File: config.mk
export PLATFORM = ihp-sg13g2
export DESIGN_NAME = queue_top
export DESIGN_NICKNAME = d
export VERILOG_FILES = /design/src/rtl/queue_ctrl_pkg.sv /design/src/rtl/queue_ctrl_onehot_dec.sv /design/src/rtl/queue_top.sv /design/src/rtl/queue_ctrl.sv
export SDC_FILE = /design/constraint.sdc
export NUM_CORES = 1
export LEC_CHECK = 0
export ABC_AREA = 1
export BUFFER_PORTS_ARGS = -buffer_cell sg13g2_buf_2
export CAP_MARGIN = 30
export CORE_AREA = 18 18 165 168
export CTS_CLUSTER_SIZE = 4
export DETAILED_ROUTE_END_ITERATION = 10
export DIE_AREA = 0 0 183 186
export MAX_ROUTING_LAYER = Metal4
export PLACE_DENSITY = 0.49
export SLEW_MARGIN = 30
export SYNTH_ARGS = -nofsm -noshare
export SYNTH_HDL_FRONTEND = slang
export SYNTH_HIERARCHICAL = 1
export SYNTH_SLANG_ARGS = --single-unit
File: constraint.sdc
create_clock -name clk -period 1.6 [get_ports clk]
set_clock_uncertainty 0.05 [all_clocks]
set_input_delay 0.24 -clock clk [delete_from_list [all_inputs] [get_ports clk]]
set_output_delay 0.24 -clock clk [all_outputs]
set_load 0.1 [all_outputs]
File: src/rtl/queue_ctrl_pkg.sv
// Shared queue constants: default geometry and data width.
// Used by the controller, the decoder and the queue top level.
package queue_ctrl_pkg;

    localparam int Q_DEPTH = 8;
    localparam int Q_PTR_W = 3;
    localparam int DATA_W  = 8;

    typedef logic [DATA_W-1:0] data_t;

endpackage

File: src/rtl/queue_ctrl_onehot_dec.sv
// Pointer-to-one-hot decoder for the per-register write enables.
// Output is all zero when en is low.
module onehot_dec
    import queue_ctrl_pkg::*;
#(
    parameter int DEPTH = Q_DEPTH,
    parameter int PTR_W = Q_PTR_W
) (
    input  logic [PTR_W-1:0] idx,
    input  logic             en,
    output logic [DEPTH-1:0] onehot
);

    always_comb begin
        onehot = '0;
        if (en) onehot[idx] = 1'b1;
    end

endmodule

File: src/rtl/queue_top.sv
// Queue top level: controller, DEPTH data registers, head read mux.
// Register contents are not reset; reset only makes them unreachable.
module queue_top
    import queue_ctrl_pkg::*;
#(
    parameter int DEPTH = Q_DEPTH,
    parameter int PTR_W = Q_PTR_W
) (
    input  logic             clk,
    input  logic             rst,
    input  logic             push,
    input  logic             pop,
    input  logic             clr_err,
    input  data_t            din,
    output data_t            dout,
    output logic [PTR_W:0]   count,
    output logic             full,
    output logic             empty,
    output logic             overflow,
    output logic             underflow
);

    logic [DEPTH-1:0] wr_en;
    logic [PTR_W-1:0] rd_sel;
    data_t            mem [DEPTH];

    queue_ctrl #(
        .DEPTH (DEPTH),
        .PTR_W (PTR_W)
    ) u_ctrl (
        .clk       (clk),
        .rst       (rst),
        .push      (push),
        .pop       (pop),
        .clr_err   (clr_err),
        .wr_en     (wr_en),
        .rd_sel    (rd_sel),
        .count     (count),
        .full      (full),
        .empty     (empty),
        .overflow  (overflow),
        .underflow (underflow)
    );

    always_ff @(posedge clk) begin
        for (int i = 0; i < DEPTH; i++) begin
            if (wr_en[i]) mem[i] <= din;
        end
    end

    assign dout = mem[rd_sel];

endmodule

File: src/rtl/queue_ctrl.sv
// Pointer/count sequencer for a register-file queue.
// Drives one-hot write enables and the head read select.
module queue_ctrl
    import queue_ctrl_pkg::*;
#(
    parameter int DEPTH = Q_DEPTH,
    parameter int PTR_W = Q_PTR_W
) (
    input  logic             clk,
    input  logic             rst,
    input  logic             push,
    input  logic             pop,
    input  logic             clr_err,
    output logic [DEPTH-1:0] wr_en,
    output logic [PTR_W-1:0] rd_sel,
    output logic [PTR_W:0]   count,
    output logic             full,
    output logic             empty,
    output logic             overflow,
    output logic             underflow
);

    logic [PTR_W-1:0] wr_ptr;
    logic [PTR_W-1:0] rd_ptr;
    logic [PTR_W:0]   cnt;
    logic             ovf;
    logic             udf;
    logic             push_ok;
    logic             pop_ok;
    logic             push_err;
    logic             pop_err;

    assign full  = (cnt == (PTR_W+1)'(DEPTH));
    assign empty = (cnt == '0);
    assign count = cnt;

    // Reset blocks both requests so wr_en stays quiet while rst is high.
    assign pop_ok   = pop & ~empty & ~rst;
    assign push_ok  = push & (~full | pop_ok) & ~rst;
    assign push_err = push & ~push_ok & ~rst;
    assign pop_err  = pop & ~pop_ok & ~rst;

    assign rd_sel    = rd_ptr;
    assign overflow  = ovf;
    assign underflow = udf;

    onehot_dec #(
        .DEPTH (DEPTH),
        .PTR_W (PTR_W)
    ) u_dec (
        .idx    (wr_ptr),
        .en     (push_ok),
        .onehot (wr_en)
    );

    always_ff @(posedge clk) begin
        if (rst) begin
            wr_ptr <= '0;
            rd_ptr <= '0;
            cnt    <= '0;
            ovf    <= 1'b0;
            udf    <= 1'b0;
        end else begin
            if (push_ok) wr_ptr <= wr_ptr + 1'b1;
            if (pop_ok)  rd_ptr <= rd_ptr + 1'b1;
            case ({push_ok, pop_ok})
                2'b10:   cnt <= cnt + 1'b1;
                2'b01:   cnt <= cnt - 1'b1;
                default: cnt <= cnt;
            endcase
            // A fresh error wins over a same-cycle clear.
            ovf <= push_err | (ovf & ~clr_err);
            udf <= pop_err | (udf & ~clr_err);
        end
    end

endmodule

[Yosys cells after proc, flatten, opt, wreduce, memory -nomap -nowiden]
Memories as Yosys holds them, arrays and structs flattened. A register that Yosys moved wholly into a read port is not among the register bits.
Cells that the tools add are included.
Widths: inputs -> output; s select.
Storage, ports and cells
  bits in registers: 12
  output and inout port bits: 16
  input port bits: 13
  word-level logic and storage cells: 87
  memory bits (writable): 64
  memories kept: 1
Cells by class
  reductions and logical operators: 10
  magnitude comparators: 2
  mux-type cells: 43
  $add $sub $neg: 4
  equal/unequal tests: 3
  bitwise gates (word level): 19
Memories
  mem: depth 8, bits a word 8, rd ports 1, clocked after memory_dff 1, write ports 1, RTL line queue_top.sv:25  | data_t mem [DEPTH];
Operator list (count)
  $mux 8: 8
  $reduce_or 8->1: 7
  $mux 3: 9
  $mux 1: 24
  $and 1x1->1: 10
  $pmux 4 s2: 1
  $add 3x1->3 const B: 2
  $not 1->1: 6
  $add 4x1->4 const B: 1
  $eq 4x4->1 const B: 1
  $logic_not 4->1: 1
  $lt 3x4->1 const B: 1
  $sub 4x1->4 const B: 1
  $demux 1 s3: 1
  $ge 3x1->1 const B: 1
  $or 1x1->1: 3
  $eq 2x1->1 const B: 1
  $eq 2x2->1 const B: 1
  $reduce_bool 2->1: 1
  $logic_and 1x1->1: 1

[Logic depth before layout (Yosys ltp)]
  depth in word-level cells: 18
  mapped depth: 10
  mapped depth without buffers: 10

[Cells and area by module]
The synthesis kept the hierarchy.
By module, submodules not included
  queue_top: sequential area each 3135.3 um^2, area an instance 6089.1 um^2, instances 1, cells each 407
  queue_ctrl: sequential area each 587.9 um^2, area an instance 1199.3 um^2, instances 1, cells each 88
  onehot_dec: sequential area each 0.0 um^2, area an instance 145.2 um^2, instances 1, cells each 17

[Worst setup path after synthesis]
No wires, ideal clock.
  kind: register -> output
  from: reg u_ctrl.cnt[0] (netlist: u_ctrl/count[0])
  to: out full
  path buffers: 0
  arrival: 1360 ps
  slack: -50 ps
  data required time: 1310 ps
  stages on the path, launching flop included: 6
  cell sequence: dfrbpq_1 > nor2_2 > inv_1 > nor2_1 > inv_1 > nor2_1
On the way
  longest elaborated chain between the ends: 1
Ends and longest elaborated chain
  start: declaration: RTL line queue_ctrl.sv:25  | logic [PTR_W:0] cnt;
  start signal: assignment: RTL line queue_ctrl.sv:67  | 2'b10: cnt <= cnt + 1'b1;
  start signal: assignment: RTL line queue_ctrl.sv:68  | 2'b01: cnt <= cnt - 1'b1;
  start signal: assignment: RTL line queue_ctrl.sv:69  | default: cnt <= cnt;
  $eq 4x4->1: RTL line queue_ctrl.sv:33  | assign full = (cnt == (PTR_W+1)'(DEPTH));
  end: declaration: RTL line queue_top.sv:17  | output logic full,
Every way passes these cells.

==> summary.json <==
{
  "grt_pass1_wl": {"value": 22100, "unit": "um"},
  "postSynthRegisterBits": {"value": 76},
  "fmax": {"value": 669, "unit": "MHz"},
  "worst_pin_slew": {"value": 0.328, "unit": "ns"},
  "area_growth_from_synthesis_to_layout": {"value": 25.7, "unit": "%"},
  "ys_warn_count": {"value": 5},
  "drt.antenna.violating_nets": {"value": 0},
  "dr_vias": {"value": 3317},
  "crit-reg2reg-launch": {"value": "u_ctrl/count[2]"},
  "grt_pass1_vias": {"value": 3442},
  "synthDistinctLibCells": {"value": 24},
  "cts_inserted_buffers": {"value": 17},
  "initial_utilization": {"value": 34.4, "unit": "%"},
  "num_tap_cells": {"value": 0},
  "layout.cells.most_common_list": {"value": "nand2_1, tiehi, inv_1"},
  "worstSetupStartpoint": {"value": "u_ctrl/rd_sel[2]"},
  "endpoint_kind": {"value": "output pin"},
  "post_cts_hold_buffer_count": {"value": 0},
  "grt.overflow.total": {"value": 0},
  "finalWorstSetupSlack": {"value": 0.105, "unit": "ns"},
  "seq_area_frac_synth": {"value": 50.1, "unit": "%"},
  "final.min_clock_period": {"value": 1.50, "unit": "ns"},
  "slew-limit-headroom": {"value": 86.9, "unit": "%"},
  "number_of_max_fanout_violations_in_the_final_report": {"value": 1},
  "cts_tree": {"value": "done"},
  "antenna-diode-count": {"value": 0},
  "drt_pre_antenna_iters": {"value": 4},
  "timing.critical_path.arrival": {"value": 1.21, "unit": "ns"},
  "result_of_the_run": {"value": "finished with violations"},
  "final_max_slew_viol_count": {"value": 0},
  "grtUsageTotal": {"value": 8.15, "unit": "%"},
  "min_path_cells": {"value": 2},
  "start_kind": {"value": "flip-flop"},
  "dpl_worst_slack": {"value": 0.0434, "unit": "ns"},
  "timing.hold.ws": {"value": 0.0410, "unit": "ns"},
  "post_synth_instance_area": {"value": 7430, "unit": "um2"},
  "finalSetupViolations": {"value": 0},
  "drv_cap": {"value": 0},
  "timing.reg2reg.worst_path_depth": {"value": 9},
  "worstSkewPairLatency": {"value": 0.29, "unit": "ns"},
  "placement_rows": {"value": 39},
  "post_route_cells_drive_above_1_share": {"value": 15.4, "unit": "%"},
  "min_delay_worst_type": {"value": "input pin to flip-flop"},
  "placement.io_buffers": {"value": 28},
  "violated_checks": {"value": "max-fanout violations"},
  "path_max_fanout": {"value": 8},
  "placed_cell_area": {"value": 8390, "unit": "um2"},
  "place_congestion": {"value": 0.622},
  "overall_die_area": {"value": 34000, "unit": "um2"},
  "dieHeight": {"value": 186, "unit": "um"},
  "cts.clk_slew.worst_paths": {"value": 0.03, "unit": "ns"},
  "hold-path-endpoint": {"value": "u_ctrl/count[1]"},
  "reg2reg_setup_slack": {"value": 0.15, "unit": "ns"},
  "detail_route.drc_violations": {"value": 0},
  "critical_path_required": {"value": 1.31, "unit": "ns"},
  "power_density": {"value": 628, "unit": "nW/um2"},
  "syn-instance-count": {"value": 512},
  "syn_avg_cell_area": {"value": 14.5, "unit": "um2"},
  "dr_wl_metal4": {"value": 194, "unit": "um"},
  "peakVddDrop": {"value": 11.7, "unit": "mV"},
  "worst_r2r_endpoint": {"value": "mem[4][0]"},
  "share_of_the_cycle_needed_by_the_critical_path_after_routing": {"value": 93.5, "unit": "%"},
  "htree_num_levels": {"value": 4},
  "io_pins": {"value": 29},
  "final_common_cell": {"value": "nand2_1"},
  "finalWirelength": {"value": 13800, "unit": "um"},
  "grt_setup_unrepaired": {"value": "yes"},
  "hold_viol": {"value": 0},
  "route.layer.metal2.wl": {"value": 7250, "unit": "um"},
  "viasPerCell": {"value": 5.02},
  "cts_post_setup_buffers_inserted": {"value": 0},
  "die_width": {"value": 183, "unit": "um"},
  "avgRoutedWirePerCell": {"value": 20.9, "unit": "um"},
  "grt_antenna_before_repair": {"value": 0},
  "cts_buffer_depth": {"value": 2},
  "timing_worst_setup_path_type": {"value": "flip-flop to output pin"},
  "hpwl": {"value": 10300, "unit": "um"},
  "holdCritStartpoint": {"value": "rst"},
  "stdcell_area": {"value": 9340, "unit": "um2"},
  "p_leak": {"value": 0.817, "unit": "uW"},
  "detailedRoute.firstIterationViolations": {"value": 124},
  "grt_start_max_net_pins": {"value": 17},
  "cts_sinks": {"value": 76},
  "clock-root-buffer": {"value": "buf_8"},
  "placeableCoreArea": {"value": 21600, "unit": "um2"},
  "metal3WireLength": {"value": 6380, "unit": "um"},
  "number_of_nets_in_the_layout": {"value": 661}
}
-- how the worst max path moves through the flow --
| stage | to | slack [ns] |
|---|---|---|
| finish | dout[5] | 0.10 |
| global route | mem[4][0] | -0.06 |
| CTS | dout[1] | 0.006 |
| detailed placement | mem[2][0] | 0.04 |
| global placement | mem[2][0] | 0.07 |
| floorplan | mem[0][6] | 0.004 |
-- routing by layer --
| layer | GRT usage, % | part of all wire (%) | up-vias |
|---|---|---|---|
| Metal5 | - | 0 | - |
| Metal4 | 0 | 1.4 | 0 |
| Metal3 | 9.64 | 46 | 36 |
| Metal2 | 14.3 | 52 | 1430 |
| Metal1 | - | - | 1851 |
-- critical path, stage by stage, from the launching register on --
cell and delay [ns]:
dfrbpq_2 0.25, buf_8 0.12, buf_8 0.08, nand2_1 0.06
nand3_1 0.05, nand2_1 0.07, nand2_1 0.05, nand2_2 0.11
buf_16 0.12
-- stage by stage --
| stage | utilization [%] | TNS (ns) | power, uW | cells |
|---|---|---|---|---|
| 2_1_floorplan | - | 0 | 3290 | 586 |
| 3_3_place_gp | 38.9 | 0 | 3630 | 629 |
| 3_5_place_dp | 38.9 | 0 | 3630 | 629 |
| 4_1_cts | 43.0 | 0 | 5920 | 661 |
| 5_1_grt | 43.3 | -0.319 | 6080 | 661 |
| 6_report | 43.3 | 0 | 5870 | 661 |
-- synthesized netlist by cell type --
cell | count | share of area, %
nor2_1 | 20 | 2.0
nand2_1 | 173 | 17
nor2b_2 | 1 | 0.17
buf_8 | 7 | 2.2
mux2_1 | 8 | 2.0
inv_4 | 2 | 0.29
buf_1 | 7 | 0.68
buf_16 | 4 | 2.4
a22oi_1 | 1 | 0.15
inv_8 | 1 | 0.24
tiehi | 2 | 0.20
o21ai_1 | 60 | 7.3
dfrbpq_1 | 76 | 50
inv_2 | 4 | 0.39
nor2_2 | 10 | 1.5
mux2_2 | 1 | 0.27
nand3_1 | 30 | 3.7
nand2_2 | 9 | 1.3
nor2b_1 | 10 | 1.2
nand4_1 | 2 | 0.29
a21oi_1 | 5 | 0.61
inv_1 | 71 | 5.2
buf_2 | 2 | 0.24
nor3_1 | 6 | 0.73
-- logic make-up after synthesis --
kind of cell | after synthesis | share of synthesized area [%]
AOI/OAI and AO/OA | 66 | 8.08
buffers and inverters | 98 | 11.7
DFF | 76 | 50.1
muxes | 9 | 2.22
other | 2 | 0.195
and+or+nand+nor | 261 | 27.7
-- power by group --
part | internal, uW | switching [uW]
logic | 350 | 532
clock network | 1580 | 670
registers | 2700 | 39.6
-- area by class of cell --
cell class | count | area [um2]
Tie cell | 76 | 552
Clock inverter | 4 | 21.8
Inverter | 78 | 455
Multi-Input combinational cell | 336 | 2860
Fill cell | 1356 | 12200
Timing Repair Buffer | 63 | 893
Sequential cell | 76 | 3730
Clock buffer | 28 | 829
-- state kept, by name (all words and copies together) (netlist names) --
register and count:
u_ctrl/rd_sel 3, u_ctrl/wr_ptr 3, u_ctrl/overflow 1, mem 64, u_ctrl/count 4, u_ctrl/underflow 1
-- repair_timing --
action,4_1_cts,5_1_grt
gates cloned,0,0
setup endpoints to repair,8,28
resized for setup,12,14
No activity file was read; power rests on OpenSTA's default activity.
